===== src/rtl/loopback_pkg.sv =====
// rtl/loopback_pkg.sv - shared types and defaults for the buffered UART receiver
// Contents: receiver FSM state encoding, default OVERSAMPLE and FIFO_DEPTH,
//           received data width.
package loopback_pkg;

  typedef enum logic [1:0] {
    ST_IDLE  = 2'd0,
    ST_START = 2'd1,
    ST_DATA  = 2'd2,
    ST_STOP  = 2'd3
  } rx_state_t;

  localparam int DEFAULT_OVERSAMPLE = 16;
  localparam int DEFAULT_FIFO_DEPTH = 16;
  localparam int DATA_WIDTH         = 8;

endpackage


===== src/rtl/rx_fifo.sv =====
// rtl/rx_fifo.sv - first-word fall-through receive FIFO with registered flags
// Ports: clk, reset (async active-low); wr/wr_data push one byte; rd pops the
//        head; data_out is the head byte; data_present/half_full/full flags;
//        overrun pulses for one clk when a push is dropped.
module rx_fifo
  import loopback_pkg::*;
#(
  parameter int DEPTH = DEFAULT_FIFO_DEPTH
) (
  input  logic                  clk,
  input  logic                  reset,
  input  logic                  wr,
  input  logic [DATA_WIDTH-1:0] wr_data,
  input  logic                  rd,
  output logic [DATA_WIDTH-1:0] data_out,
  output logic                  data_present,
  output logic                  half_full,
  output logic                  full,
  output logic                  overrun
);

  localparam int AW = $clog2(DEPTH);
  localparam logic [AW:0]   FULL_CNT = DEPTH[AW:0];
  localparam logic [AW:0]   HALF_CNT = FULL_CNT >> 1;
  localparam logic [AW:0]   CNT_ONE  = {{AW{1'b0}}, 1'b1};
  localparam logic [AW-1:0] PTR_ONE  = {{(AW-1){1'b0}}, 1'b1};

  logic [DATA_WIDTH-1:0] mem [DEPTH];
  logic [AW-1:0]         wr_ptr;
  logic [AW-1:0]         rd_ptr;
  logic [AW-1:0]         rd_ptr_next;
  logic [AW:0]           count;
  logic [AW:0]           count_next;
  logic                  do_rd;
  logic                  do_wr;

  // A pop while full frees a slot in the same clk, so the push is accepted.
  always_comb begin
    do_rd       = rd && (count != '0);
    do_wr       = wr && ((count != FULL_CNT) || do_rd);
    rd_ptr_next = do_rd ? rd_ptr + PTR_ONE : rd_ptr;
    count_next  = count;
    if (do_wr && !do_rd) begin
      count_next = count + CNT_ONE;
    end else if (!do_wr && do_rd) begin
      count_next = count - CNT_ONE;
    end
  end

  always_ff @(posedge clk) begin
    if (do_wr) begin
      mem[wr_ptr] <= wr_data;
    end
  end

  always_ff @(posedge clk or negedge reset) begin
    if (!reset) begin
      wr_ptr       <= '0;
      rd_ptr       <= '0;
      count        <= '0;
      data_out     <= '0;
      data_present <= 1'b0;
      half_full    <= 1'b0;
      full         <= 1'b0;
      overrun      <= 1'b0;
    end else begin
      if (do_wr) begin
        wr_ptr <= wr_ptr + PTR_ONE;
      end
      rd_ptr       <= rd_ptr_next;
      count        <= count_next;
      overrun      <= wr && !do_wr;
      data_present <= (count_next != '0);
      half_full    <= (count_next >= HALF_CNT);
      full         <= (count_next == FULL_CNT);
      // Head register: bypass the incoming byte when it lands on the new head slot.
      if (count_next == '0) begin
        data_out <= '0;
      end else if (do_wr && (wr_ptr == rd_ptr_next)) begin
        data_out <= wr_data;
      end else begin
        data_out <= mem[rd_ptr_next];
      end
    end
  end

endmodule


===== src/rtl/uart_rx_buffered.sv =====
// rtl/uart_rx_buffered.sv - 8N1 UART receiver with oversampling FSM and receive FIFO
// Ports: clk, reset (async active-low); en_16_x_baud oversample tick;
//        serial_in raw RS-232 line; read_buffer pop strobe; data_out head byte;
//        buffer_data_present/buffer_half_full/buffer_full flags;
//        framing_error and overrun one-clk pulses.
module uart_rx_buffered
  import loopback_pkg::*;
#(
  parameter int FIFO_DEPTH = DEFAULT_FIFO_DEPTH,
  parameter int OVERSAMPLE = DEFAULT_OVERSAMPLE
) (
  input  logic                  clk,
  input  logic                  reset,
  input  logic                  en_16_x_baud,
  input  logic                  serial_in,
  input  logic                  read_buffer,
  output logic [DATA_WIDTH-1:0] data_out,
  output logic                  buffer_data_present,
  output logic                  buffer_half_full,
  output logic                  buffer_full,
  output logic                  framing_error,
  output logic                  overrun
);

  localparam int TW = $clog2(OVERSAMPLE);
  localparam int BW = $clog2(DATA_WIDTH);
  localparam logic [TW-1:0] LAST_TICK = TW'(OVERSAMPLE - 1);
  localparam logic [TW-1:0] HALF_TICK = TW'(OVERSAMPLE / 2 - 1);
  localparam logic [TW-1:0] TICK_ONE  = TW'(1);
  localparam logic [BW-1:0] LAST_BIT  = BW'(DATA_WIDTH - 1);
  localparam logic [BW-1:0] BIT_ONE   = BW'(1);

  logic                  sync_meta;
  logic                  sync_line;
  logic                  prev_sample;
  rx_state_t             state;
  logic [TW-1:0]         tick_cnt;
  logic [BW-1:0]         bit_cnt;
  logic [DATA_WIDTH-1:0] shift_reg;
  logic                  fifo_wr;

  always_ff @(posedge clk or negedge reset) begin
    if (!reset) begin
      sync_meta <= 1'b1;
      sync_line <= 1'b1;
    end else begin
      sync_meta <= serial_in;
      sync_line <= sync_meta;
    end
  end

  // Good stop bit: push the assembled byte in the same clk as the sample tick.
  assign fifo_wr = (state == ST_STOP) && en_16_x_baud && (tick_cnt == LAST_TICK) && sync_line;

  // prev_sample resets to 0 so a line that is low when reset releases cannot
  // look like a start edge; a genuine 1->0 transition is required. The same
  // rule keeps a held-low break from retriggering after its framing error.
  always_ff @(posedge clk or negedge reset) begin
    if (!reset) begin
      state         <= ST_IDLE;
      tick_cnt      <= '0;
      bit_cnt       <= '0;
      shift_reg     <= '0;
      prev_sample   <= 1'b0;
      framing_error <= 1'b0;
    end else begin
      framing_error <= 1'b0;
      if (en_16_x_baud) begin
        prev_sample <= sync_line;
        case (state)
          ST_IDLE: begin
            if (!sync_line && prev_sample) begin
              state    <= ST_START;
              tick_cnt <= '0;
            end
          end
          ST_START: begin
            if (tick_cnt == HALF_TICK) begin
              tick_cnt <= '0;
              bit_cnt  <= '0;
              state    <= sync_line ? ST_IDLE : ST_DATA;
            end else begin
              tick_cnt <= tick_cnt + TICK_ONE;
            end
          end
          ST_DATA: begin
            if (tick_cnt == LAST_TICK) begin
              tick_cnt  <= '0;
              shift_reg <= {sync_line, shift_reg[DATA_WIDTH-1:1]};
              if (bit_cnt == LAST_BIT) begin
                state <= ST_STOP;
              end else begin
                bit_cnt <= bit_cnt + BIT_ONE;
              end
            end else begin
              tick_cnt <= tick_cnt + TICK_ONE;
            end
          end
          ST_STOP: begin
            if (tick_cnt == LAST_TICK) begin
              tick_cnt      <= '0;
              framing_error <= !sync_line;
              state         <= ST_IDLE;
            end else begin
              tick_cnt <= tick_cnt + TICK_ONE;
            end
          end
          default: state <= ST_IDLE;
        endcase
      end
    end
  end

  rx_fifo #(
    .DEPTH(FIFO_DEPTH)
  ) u_fifo (
    .clk         (clk),
    .reset       (reset),
    .wr          (fifo_wr),
    .wr_data     (shift_reg),
    .rd          (read_buffer),
    .data_out    (data_out),
    .data_present(buffer_data_present),
    .half_full   (buffer_half_full),
    .full        (buffer_full),
    .overrun     (overrun)
  );

endmodule

===== config.mk =====
export PLATFORM = ihp-sg13g2
export DESIGN_NAME = uart_rx_buffered
export DESIGN_NICKNAME = d
export VERILOG_FILES = /design/src/rtl/loopback_pkg.sv /design/src/rtl/rx_fifo.sv /design/src/rtl/uart_rx_buffered.sv
export SDC_FILE = /design/constraint.sdc
export NUM_CORES = 1
export LEC_CHECK = 0
export BUFFER_PORTS_ARGS = -buffer_cell sg13g2_buf_2
export CELL_PAD_IN_SITES_DETAIL_PLACEMENT = 1
export CELL_PAD_IN_SITES_GLOBAL_PLACEMENT = 2
export CORE_ASPECT_RATIO = 2
export CORE_UTILIZATION = 40
export CTS_CLUSTER_DIAMETER = 200
export CTS_CLUSTER_SIZE = 4
export DETAILED_ROUTE_END_ITERATION = 10
export PLACE_DENSITY_LB_ADDON = 0.1
export SETUP_SLACK_MARGIN = 0.5
export SYNTH_ARGS = -nofsm -noshare
export SYNTH_HDL_FRONTEND = slang
export SYNTH_HIERARCHICAL = 1
export SYNTH_SLANG_ARGS = --single-unit
export TNS_END_PERCENT = 5

===== constraint.sdc =====
create_clock -name clk -period 3.04 [get_ports clk]
set_input_delay 0.912 -clock clk [delete_from_list [all_inputs] [get_ports clk]]
set_output_delay 0.912 -clock clk [all_outputs]
set_load 0.02 [all_outputs]

==> results of run 1 <==
cell usage in the layout, fill, tap and decap left out, drive strengths merged, types with 6 or more instances in the layout:
master and instances:
or2 6, nor3 12, a221oi 15, nor2b 15, and2 10, mux4 26, a22oi 17, buf 160
nand3 23, inv 30, o21ai 26, mux2 193, a21oi 26, dfrbpq 174, nand4 7, tiehi 128
xnor2 12, nand2 21, nor2 32, nand2b 7
stage by stage:
step / cell area, um2 / total power [mW]
2_1_floorplan: 17300 / 4.34
3_3_place_gp: 17600 / 4.59
3_5_place_dp: 17600 / 4.62
4_1_cts: 19900 / 7.88
5_1_grt: 19900 / 8.11
6_report: 19900 / 7.86
how the worst max path moves through the flow:
stage                  from                      endpoint  slack [ps]  cells after the start
2_1_floorplan  en_16_x_baud  u_fifo/data_out[5]$_DFF_PN0_         650                     12
3_5_place_dp   en_16_x_baud   u_fifo/mem[15][2]$_DFFE_PP_          60                     10
6_report       en_16_x_baud   u_fifo/mem[11][0]$_DFFE_PP_         580                     10
3_3_place_gp   en_16_x_baud   u_fifo/mem[15][2]$_DFFE_PP_          40                     10
4_1_cts        en_16_x_baud  u_fifo/data_out[1]$_DFF_PN0_         390                     11
5_1_grt        en_16_x_baud    u_fifo/mem[7][1]$_DFFE_PP_         470                     10
layer usage:
| metal | vias to the layer above | routed length [um] | global-route usage |
|---|---|---|---|
| Metal5 | - | 0 | 0 |
| Metal4 | 0 | 1840 | 0.0108 |
| Metal3 | 162 | 12100 | 0.102 |
| Metal2 | 3035 | 22100 | 0.252 |
| Metal1 | 3171 | - | - |
kinds of logic after synthesis:
| group | after synthesis |
|---|---|
| buf+inv | 86 |
| simple gates | 156 |
| other cells | 1 |
| mux | 219 |
| flops | 174 |
| compound gates | 88 |
| xor+xnor | 14 |
power groups by stage:
| stage | sequential, mW | combinational [mW] | clock (mW) |
|---|---|---|---|
| floorplan | 3.38 | 0.965 | 0 |
| global placement | 3.42 | 1.17 | 0 |
| detailed placement | 3.42 | 1.20 | 0 |
| CTS | 3.40 | 1.20 | 3.28 |
| global route | 3.42 | 1.31 | 3.39 |
| finish | 3.40 | 1.22 | 3.25 |
critical path, stage by stage:
cell	delay, ps
buf_2	90
nand4_1	170
nor4_1	160
buf_2	160
buf_1	160
and3_1	190
and2_1	190
nand2_1	230
buf_2	200
mux2_1	160
cell type report:
cell class,count,area [um2]
clock buffers,49,2220
fillers,2483,20500
tie cells,128,929
inverters,16,88.9
multi-input cells,477,7100
flip-flops and latches,174,8520
clock inverters,14,76.2
repair buffers,111,962
what timing repair did:
| action | 4_1_cts | 5_1_grt |
|---|---|---|
| pin swaps | 1 | 2 |
| resized for setup | 0 | 2 |
| hold buffers | 0 | 0 |
| setup buffers | 1 | 2 |
| endpoints found under the setup margin | 26 | 91 |
==> metrics.md, run 1 <==
| Metric | Value |
|---|---|
| Core area | 0.0404 mm2 |
| Hold endpoint | sync_line$_DFF_PN1_ |
| Initial antenna violation count | 0 |
| CP Capture Type | register |
| Outcome | finished with violations |
| PwrDens | around 400 mW/mm2 |
| Setup TNS | 0 ps |
| Non-filler cells, final | just under 1k |
| Max-fanout violation count | 1 |
| Tap cells | 0 |
| Sequential fraction of the synthesis area | 0.521 |
| DR vias | 6368 |
| Final antenna-violating net count | 0 |
| Cell Area, Synth | between 0.015 and 0.02 mm2 |
| Psw | 1.67 mW |
| Residual DRC | 0 |
| Cells on worst reg2reg path | 9 |
| Clk Latency, worst-skew pair | between 200 and 300 ps |
| Reg2reg end | u_fifo/mem[11][0]$_DFFE_PP_ |
| Tmin final | 2460 ps |
| DRT iter0 DRCs | 400 |
| Post-synth top area share | 0.521 |
| Diodes inserted | 0 |
| Most common cell in the netlist | mux2_1 |
| First-pass iteration count of the detailed router | 4 |
| Area contributors post-synth | dfrbpq_1 (52%), mux2_1 (21%), mux4_1 (6.1%), buf_1 (2.2%), a21oi_1 (1.4%) |
| First-pass GRT wire length | roughly 53000 um |
| Slew Viols, Final | 0 |
| Min setup slack post-route | between 500 and 600 ps |
| Avg WL per Cell | 37.2 um |
| Mux contribution to synthesized area | 0.275 |
| Worst Hold Class | register to register |
| DP Worst Slack | about 65 ps |
| NumNets Final | 962 |
| Largest family of logic cells by synthesized area | multiplexers |
| Sink Count | about 170 |
| Worst slew pin tran | ~460 ps |
| # port buffers | 17 |
| Dpl cells | 903 |
| H-tree depth | 5 |
| Worst hold slack | between 150 and 200 ps |
| Root Driver | buf_16 |
| Hold path cells | 0 |
| Startpoint Class | primary input |
| Max frequency | approximately 410 MHz |
| Final worst-path cycle share | 0.810 |
| CP required | roughly 3200 ps |
| Mapped Cells | ~740 |
| Share of cells above drive strength 1 | 0.106 |
| Clk_skew | 6.29 ps |
| Overflow after GRT | 0 |
| Yosys top cell by area | dfrbpq_1 |
| Post-synthesis simple-gate area fraction | 0.0900 |
| Top post-synthesis cells by count | mux2_1 (193), dfrbpq_1 (174), buf_1 (49), nor2_1 (30) |
| Initial Utilization | 0.405 |
| Max reg flops | ~130 |
| Overall Global Routing Usage | 0.0872 |
| Distinct cells, synth | 39 |
| Kind of critical path | primary input to register |
| Combinational fraction of design power | 0.155 |
| Compound-gate portion of the synthesized area | 0.0565 |
| Final setup viols | 0 |
| Reg2reg start | tick_cnt[0]$_DFFE_PN0P_ |
| Syn avg cell area | between 20 and 25 um2 |
| Final Util | 0.492 |
| Cell Int Power | about 6.2 mW |
| RSZ-0062 raised after global routing | yes |
| Crit path DAT | ~2600 ps |
| Routed vias/inst | ~6.6 |
| Row count | 75 |
| DIE HEIGHT | approximately 320 um |
| Clk slew on worst S/H paths | around 20 ps |
| Number of global-route vias before repair | between 6k and 7k |
| Synth warn | 4 |
| Final hold vios | 0 |
| Detailed Place HPWL | 27800 um |
| Main synth FF type | dfrbpq_1 |
| HP Start | sync_meta$_DFF_PN1_ |
| Lkg Pwr | between 1000 and 1500 nW |
| Clock Tree Buf Depth | 3 |
| Crit Path Max Fanout | 7 |
| CTS buffer count | 49 |
| TritonCTS clock tree | built |
| Pin count of the biggest net entering global routing | 17 |
| I/O Pins | 18 |
| Worst slew margin | 0.818 |
| Reg power frac | 0.432 |
| #FFs+latches synth | around 170 |
| Sw frac | 0.212 |
| Clk pwr share | 0.413 |
| Final WL | 36000 um |
| Post-synthesis xor/xnor area fraction | 0.0124 |
| GPL Wtd Cong | between 0.4 and 0.5 |
| Layout area overhead | 21.7% |
| Die width | 178 um |
| Total die area | 0.0571 mm2 |
| FF-to-FF setup slack | about 1000 ps |
| Peak supply drop | 0.00486 V |
| MaxCap Viol Count | 0 |
| Failing checks | max-fanout violations |
No activity file was read; power rests on OpenSTA's default activity.
==> run 2, diff against run 1 <==
--- a/config.mk
+++ b/config.mk
@@ -5,11 +5,12 @@
 export SDC_FILE = /design/constraint.sdc
 export NUM_CORES = 1
 export LEC_CHECK = 0
+export ABC_AREA = 1
 export BUFFER_PORTS_ARGS = -buffer_cell sg13g2_buf_2
 export CELL_PAD_IN_SITES_DETAIL_PLACEMENT = 1
 export CELL_PAD_IN_SITES_GLOBAL_PLACEMENT = 2
 export CORE_ASPECT_RATIO = 2
-export CORE_UTILIZATION = 40
+export CORE_UTILIZATION = 38
 export CTS_CLUSTER_DIAMETER = 200
 export CTS_CLUSTER_SIZE = 4
 export DETAILED_ROUTE_END_ITERATION = 10
==> constraint.sdc (replaced) <==
create_clock -name clk -period 2.05 [get_ports clk]
set_input_delay 0.615 -clock clk [delete_from_list [all_inputs] [get_ports clk]]
set_output_delay 0.615 -clock clk [all_outputs]
set_load 0.02 [all_outputs]
==> metrics.md, run 2 <==
| Metric | Value |
|---|---|
| NumNets Final | 1320 (+37%) |
| Area occupied by multi-input gates | 0.00613 mm2 (-14%) |
| Share of cells above drive strength 1 | 0.159 (+0.0527) |
| Peak supply drop | 0.0132 V (+170%) |
| Non-filler cells, final | 1327 (+37%) |
| Core area | 0.0397 mm2 (-1.7%) |
| Outcome | finished with violations |
| DRT iter0 DRCs | 381 (-4.8%) |
| Max reg flops | 128 (unchanged) |
| DIE HEIGHT | 320 um (-0.35%) |
| Post-synthesis simple-gate area fraction | 0.276 (+0.186) |
| Largest family of logic cells by synthesized area | simple AND/OR/NAND/NOR gates |
| DP Worst Slack | -8.24 ps (-72.9 ps) |
| TritonCTS clock tree | built |
| Post-synth top area share | 0.553 (+0.0317) |
| Clk slew on worst S/H paths | 20 ps (about the same) |
| Dpl cells | 1217 (+35%) |
| Layout area overhead | 33.9% |
| Cell Area, Synth | 0.0154 mm2 (-5.7%) |
| Commonest non-fill, non-tap cells in the layout | nand2_1 (196), dfrbpq_1 (167), o21ai_1 (155) |
| Mux contribution to synthesized area | 0 (-0.275) |
| Sink Count | 174 (unchanged) |
| Compound-gate portion of the synthesized area | 0.104 (+0.0477) |
| Worst slew margin | 0.862 (+0.0434) |
| CP required | 2220 ps (-990 ps) |
| Synth warn | 4 (unchanged) |
| First-pass iteration count of the detailed router | 5 (+1) |
| Diodes inserted | 0 (unchanged) |
| Number of global-route vias before repair | 7741 (+17%) |
| Top post-synthesis cells by count | nand2_1 (214), dfrbpq_1 (174), o21ai_1 (155), nand3_1 (135), inv_1 (58) |
| FF/Latch Area | 0.00854 mm2 (+0.15%) |
| Slew Viols, Final | 0 (unchanged) |
| Worst Hold Class | register to register |
| H-tree depth | 5 (unchanged) |
| PwrDens | 665 mW/mm2 (+68%) |
| Overflow after GRT | 0 (unchanged) |
| Die width | 177 um (-0.31%) |
| Clk Latency, worst-skew pair | 300 ps (about the same) |
| Failing checks | max-fanout violations |
| I/O Pins | 18 (unchanged) |
| Yosys top cell by area | dfrbpq_1 |
| GPL Wtd Cong | 0.443 (-5.8%) |
| Setup TNS | 0 ps (unchanged) |
| CP Capture Type | register |
| Pin count of the biggest net entering global routing | 17 (unchanged) |
| Main synth FF type | dfrbpq_1 |
| Most common cell in the netlist | nand2_1 |
| Final setup viols | 0 (unchanged) |
| Avg WL per Cell | 27.3 um (-27%) |
| # port buffers | 17 (unchanged) |
| Max frequency | approximately 540 MHz |
| CTS buffer count | 49 (unchanged) |
| Distinct cells, synth | 26 (-33%) |
| Max-fanout violation count | 1 (unchanged) |
| Final antenna-violating net count | 0 (unchanged) |
| Final WL | 36200 um (+0.54%) |
| Clk_skew | 6.69 ps (+0.404 ps) |
| Fillers | 2673 (+7.7%) |
| Clock Tree Buf Depth | 3 (unchanged) |
| Crit Path Max Fanout | 2 (-5) |
| Post-CTS Hold Buffers | 0 (unchanged) |
| Routed vias/inst | 5.66 (-14%) |
| Mapped Cells | 979 (+33%) |
| Final hold vios | 0 (unchanged) |
| Area contributors post-synth | dfrbpq_1 (55%), nand2_1 (10%), o21ai_1 (9.1%), nand3_1 (7.9%), nand3b_1 (3.3%) |
| Initial antenna violation count | 0 (unchanged) |
| Root Driver | buf_16 |
| First-pass GRT wire length | 55100 um (+3.0%) |
| Lkg Pwr | 1220 nW (-9.7%) |
| Most common cell after layout, fill and taps aside | nand2_1 |
| Overall Global Routing Usage | 0.0879 (+0.000762) |
| #FFs+latches synth | 174 (unchanged) |
| RSZ-0062 raised after global routing | yes |
| Worst slew pin tran | 347 ps (-109 ps) |
| Initial Utilization | 0.388 (-0.0167) |
| Final worst-path cycle share | 0.898 |
| Sequential fraction of the synthesis area | 0.553 (+0.0317) |
| Tmin final | 1840 ps |
| Total die area | 0.0568 mm2 (-0.66%) |
| Detailed Place HPWL | 26600 um (-4.2%) |
| DR vias | 7505 (+18%) |
| Tap cells | 0 (unchanged) |
| Residual DRC | 0 (unchanged) |
| Row count | 74 (-1.3%) |
| Startpoint Class | primary input |
| Min setup slack post-route | 208 ps (-368 ps) |
| MaxCap Viol Count | 0 (unchanged) |
| Syn avg cell area | 15.7 um2 (-29%) |
| Post-synthesis xor/xnor area fraction | 0.0104 (-0.00207) |
| Crit path DAT | 2010 ps (-620 ps) |
| Kind of critical path | primary input to register |
[run 2: repair_timing]
action	4_1_cts	5_1_grt
endpoints found under the setup margin	140	146
pin swaps	16	29
gates resized for setup	17	46
setup buffers	35	12
[run 2: cell families (layout without fill, tap and decap cells)]
logic type / Yosys count / after routing
AND/OR/NAND/NOR: 495 / 495
AO/OA/AOI/OAI: 176 / 176
flip-flops: 174 / 174
buffers and inverters: 122 / 343
XOR/XNOR: 11 / 11
other: 1 / 128
[run 2: layout make-up]
cell class	instances	area share
inverters	60	0.0165
multi-input cells	682	0.297
tie cells	128	0.0450
clock inverters	14	0.00369
repair buffers	220	0.116
flip-flops and latches	174	0.414
clock buffers	49	0.108
[run 2: metrics by stage]
stage / hold slack, ps / area (um2) / total power [mW] / util
floorplan: 184 / 16400 / 6.98 / -
global placement: 186 / 17600 / 8.50 / 0.443
detailed placement: 188 / 17600 / 8.53 / 0.443
CTS: 193 / 20300 / 13.5 / 0.510
global route: 197 / 20600 / 14.4 / 0.519
finish: 192 / 20600 / 13.7 / 0.519
[run 2: worst paths after layout]
check                                        startpoint                        end  slack, ps  cells after the start
min in group asynchronous                         reset  u_fifo/count[0]$_DFF_PN0_        540                      1
worst min-delay path                sync_meta$_DFF_PN1_        sync_line$_DFF_PN1_        190                      0
worst max register to register  tick_cnt[0]$_DFFE_PN0P_    framing_error$_DFF_PN0_        230                     21
worst min register to register      sync_meta$_DFF_PN1_        sync_line$_DFF_PN1_        190                      0
worst max-delay path                       en_16_x_baud    framing_error$_DFF_PN0_        210                     20
max in group asynchronous                         reset        sync_meta$_DFF_PN1_       1050                      3
[run 2: report_power, final]
| part | internal, mW | switching [mW] |
|---|---|---|
| logic | 1.70 | 2.15 |
| clock network | 3.48 | 1.34 |
| registers | 4.95 | 0.104 |
| total | 10.1 | 3.59 |
[run 2: worst max-delay path, stage by stage]
cell and delay [ps]:
buf_2 60, nand4_1 100, buf_2 100, buf_1 60, buf_1 60, buf_1 70, buf_1 60, buf_2 70
buf_1 70, buf_1 70, buf_1 70, buf_1 70, buf_2 80, buf_1 70, buf_1 70, buf_1 60
buf_1 70, buf_1 70, buf_2 70, nor2_2 40
[run 2: routing by layer]
layer / GRT usage / routed length (um) / vias to the layer above / part of all wire
Metal1: - / - / 3950 / -
Metal2: 0.248 / 22300 / 3432 / 0.62
Metal3: 0.115 / 13000 / 123 / 0.36
Metal4: 0.00186 / 935 / 0 / 0.026
Metal5: 0 / 0 / - / 0
==> run 3, diff against run 2 <==
--- a/config.mk
+++ b/config.mk
@@ -10,7 +10,7 @@
 export CELL_PAD_IN_SITES_DETAIL_PLACEMENT = 1
 export CELL_PAD_IN_SITES_GLOBAL_PLACEMENT = 2
 export CORE_ASPECT_RATIO = 2
-export CORE_UTILIZATION = 38
+export CORE_UTILIZATION = 40
 export CTS_CLUSTER_DIAMETER = 200
 export CTS_CLUSTER_SIZE = 4
 export DETAILED_ROUTE_END_ITERATION = 10
@@ -18,6 +18,5 @@
 export SETUP_SLACK_MARGIN = 0.5
 export SYNTH_ARGS = -nofsm -noshare
 export SYNTH_HDL_FRONTEND = slang
-export SYNTH_HIERARCHICAL = 1
 export SYNTH_SLANG_ARGS = --single-unit
 export TNS_END_PERCENT = 5
==> constraint.sdc (replaced) <==
create_clock -name clk -period 1.93 [get_ports clk]
set_input_delay 0.579 -clock clk [delete_from_list [all_inputs] [get_ports clk]]
set_output_delay 0.579 -clock clk [all_outputs]
set_load 0.02 [all_outputs]
==> metrics.md, run 3 <==
| Metric | Value |
|---|---|
| Outcome | finished with violations |
| Failing checks | max-fanout violations |
| DRT iter0 DRCs | 415 (+8.9%) |
| Main synth FF type | dfrbpq_1 |
| Worst slew pin tran | 316 ps (-30.9 ps) |
| Lkg Pwr | 1140 nW (-6.2%) |
| Clk Latency, worst-skew pair | 390 ps (+90 ps) |
| NumNets Final | 1323 (+0.23%) |
| Startpoint Class | register |
| Syn avg cell area | 15.5 um2 (-1.7%) |
| Clk pwr share | 0.284 (-0.067) |
| Kind of critical path | register to register |
| Cell Int Power | 9.42 mW (-7.0%) |
| Crit Path Max Fanout | 4 (+2) |
| CTS buffer count | 49 (unchanged) |
| Setup TNS | 0 ps (unchanged) |
| Pin count of the biggest net entering global routing | 17 (unchanged) |
| Worst Hold Class | register to register |
| CP Capture Type | register |
| Avg WL per Cell | 27.7 um (+1.6%) |
| CP required | 2180 ps (-40 ps) |
| Final antenna-violating net count | 0 (unchanged) |
| DIE HEIGHT | 312 um (-2.4%) |
| Synth warn | 1 (-3) |
| Overall Global Routing Usage | 0.0939 (+0.00600) |
| Slew Viols, Final | 0 (unchanged) |
| Residual DRC | 0 (unchanged) |
| Diodes inserted | 0 (unchanged) |
| Tap cells | 0 (unchanged) |
| Cell Area, Synth | 0.0154 mm2 (-0.22%) |
| RSZ-0062 raised after global routing | yes |
| Psw | 3.58 mW (-0.43%) |
| Routed vias/inst | 5.77 (+2.0%) |
| MaxCap Viol Count | 0 (unchanged) |
| H-tree depth | 5 (unchanged) |
| TritonCTS clock tree | built |
| Total die area | 0.0542 mm2 (-4.4%) |
| Number of global-route vias before repair | 7789 (+0.62%) |
| #FFs+latches synth | 174 (unchanged) |
| Peak supply drop | 0.00887 V (-33%) |
| Worst hold slack | 198 ps (+6.47 ps) |
| Root Driver | buf_8 |
| Mapped Cells | 994 (+1.5%) |
| # port buffers | 17 (unchanged) |
| Distinct cells, synth | 26 (unchanged) |
| Sink Count | 174 (unchanged) |
| Layout area overhead | 28.3% |
| Top post-synthesis cells by count | nand2_1 (225), dfrbpq_1 (174), nand3_1 (159), o21ai_1 (149), buf_1 (69) |
| Max reg flops | 128 (unchanged) |
| Sequential fraction of the synthesis area | 0.554 (+0.00124) |
| Final setup viols | 0 (unchanged) |
| Min setup slack post-route | 146 ps (-62.2 ps) |
| Share of cells above drive strength 1 | 0.138 (-0.0207) |
| Max-fanout violation count | 1 (unchanged) |
| PwrDens | 659 mW/mm2 (-0.94%) |
| Initial antenna violation count | 0 (unchanged) |
| Detailed Place HPWL | 28000 um (+5.2%) |
| Post-synth top area share | 0.554 (+0.00124) |
| Sw frac | 0.275 (+0.0135) |
| Clk slew on worst S/H paths | 30 ps (about the same) |
| Tmin final | ~1800 ps |
| Yosys top cell by area | dfrbpq_1 |
| Non-filler cells, final | 1330 (+0.23%) |
| Dpl cells | 1237 (+1.6%) |
| Clk_skew | 13.5 ps (+6.83 ps) |
| Core area | 0.0381 mm2 (-4.0%) |
| Initial Utilization | 0.403 (+0.0153) |
| Final WL | 36900 um (+1.8%) |
| Final Util | 0.517 (-0.00205) |
| Most common cell in the netlist | nand2_1 |
| Area contributors post-synth | dfrbpq_1 (55%), nand2_1 (11%), nand3_1 (9.4%), o21ai_1 (8.8%), buf_1 (3.3%) |
| Worst slew margin | 0.874 (+0.0123) |
| Final hold vios | 0 (unchanged) |
| Commonest non-fill, non-tap cells in the layout | nand2_1 (219), dfrbpq_1 (172), nand3_1 (159) |
| Die width | 174 um (-2.1%) |
| First-pass GRT wire length | 56000 um (+1.8%) |
| Combinational fraction of design power | 0.294 (+0.014) |
| Fillers | 2625 (-1.8%) |
| Reg power frac | 0.421 (+0.053) |
| Row count | 73 (-1.4%) |
| Most common cell after layout, fill and taps aside | nand2_1 |
| Clock Tree Buf Depth | 3 (unchanged) |
| I/O Pins | 18 (unchanged) |
| DP Worst Slack | -95.3 ps (-87.1 ps) |
| Crit path DAT | 2040 ps (+30 ps) |
| First-pass iteration count of the detailed router | 4 (-1) |
| GPL Wtd Cong | 0.463 (+4.6%) |
| Max frequency | between 500 and 600 MHz |
| Overflow after GRT | 0 (unchanged) |
| DR vias | 7670 (+2.2%) |
| Final worst-path cycle share | 0.924 |
==> run 3: critical path, cell delays in order, from the launching register on <==
cell and delay (ps):
dfrbpq_2 190, nand3_1 140, nor2_2 120, nand4_1 150, buf_4 120, nor2_2 70, nand2_2 120, buf_1 90
o21ai_1 110, xnor2_1 150, nor2_2 90, buf_2 110, a21oi_2 90, nor2b_1 110
==> run 3: final timing paths <==
kind	slack, ps	end	depth (start not counted)	startpoint
setup / recovery	150	u_fifo.data_out[5]$_DFF_PN0_	13	tick_cnt[0]$_DFFE_PN0P_
hold / removal	200	sync_line$_DFF_PN1_	0	sync_meta$_DFF_PN1_
setup reg to reg	150	u_fifo.data_out[5]$_DFF_PN0_	13	tick_cnt[0]$_DFFE_PN0P_
hold reg to reg	200	sync_line$_DFF_PN1_	0	sync_meta$_DFF_PN1_
max in group asynchronous	1080	tick_cnt[1]$_DFFE_PN0P_	3	reset
min in group asynchronous	450	u_fifo.overrun$_DFF_PN0_	1	reset
==> run 3: cell type report <==
class | instances | area, um2 | share of cell area
multi-input cells | 695 | 6080 | 0.308
clock inverters | 14 | 76.2 | 0.00386
clock buffers | 49 | 1500 | 0.0762
repair buffers | 223 | 2360 | 0.119
tie cells | 128 | 929 | 0.0471
flip-flops and latches | 174 | 8530 | 0.432
inverters | 47 | 259 | 0.0131
==> run 3: per-layer routing <==
metal   vias to the layer above  global-route usage  wire length (um)
Metal3                      124               0.113             12800
Metal2                     3561               0.279             22900
Metal5                        -                   0                 0
Metal4                        0             0.00473              1180
Metal1                     3985                   -                 -
==> run 3: repair_timing <==
item | in CTS | in global routing
pin swaps | 11 | 11
hold buffers | 0 | 0
endpoints found under the setup margin | 144 | 150
hold endpoints to repair | 0 | 0
setup buffers | 12 | 18
resized for setup | 19 | 17
==> run 3: stage by stage <==
step	cell area (um2)	total power [mW]
after global placement	17800	9.16
after floorplan	16400	7.44
after CTS	19500	13.0
after global routing	19700	13.7
after detailed placement	17800	9.19
final	19700	13.0
==> run 3: kinds of logic (layout without fill, tap and decap cells) <==
family                 after synthesis  count (layout)  synth area share
buffers and inverters              124             333            0.0544
AND/OR/NAND/NOR                    516             516             0.282
other                                1             128          0.000472
flip-flops                         174             174             0.554
XOR/XNOR                             8               8           0.00755
AO/OA/AOI/OAI                      171             171             0.101
==> run 3: power groups by stage <==
| stage | sequential, mW | clock (mW) | combinational, mW |
|---|---|---|---|
| after detailed placement | 5.52 | 0 | 3.68 |
| after CTS | 5.48 | 3.74 | 3.79 |
| final | 5.48 | 3.69 | 3.83 |
| after global routing | 5.50 | 3.91 | 4.24 |
| after floorplan | 5.51 | 0 | 1.92 |
| after global placement | 5.51 | 0 | 3.65 |
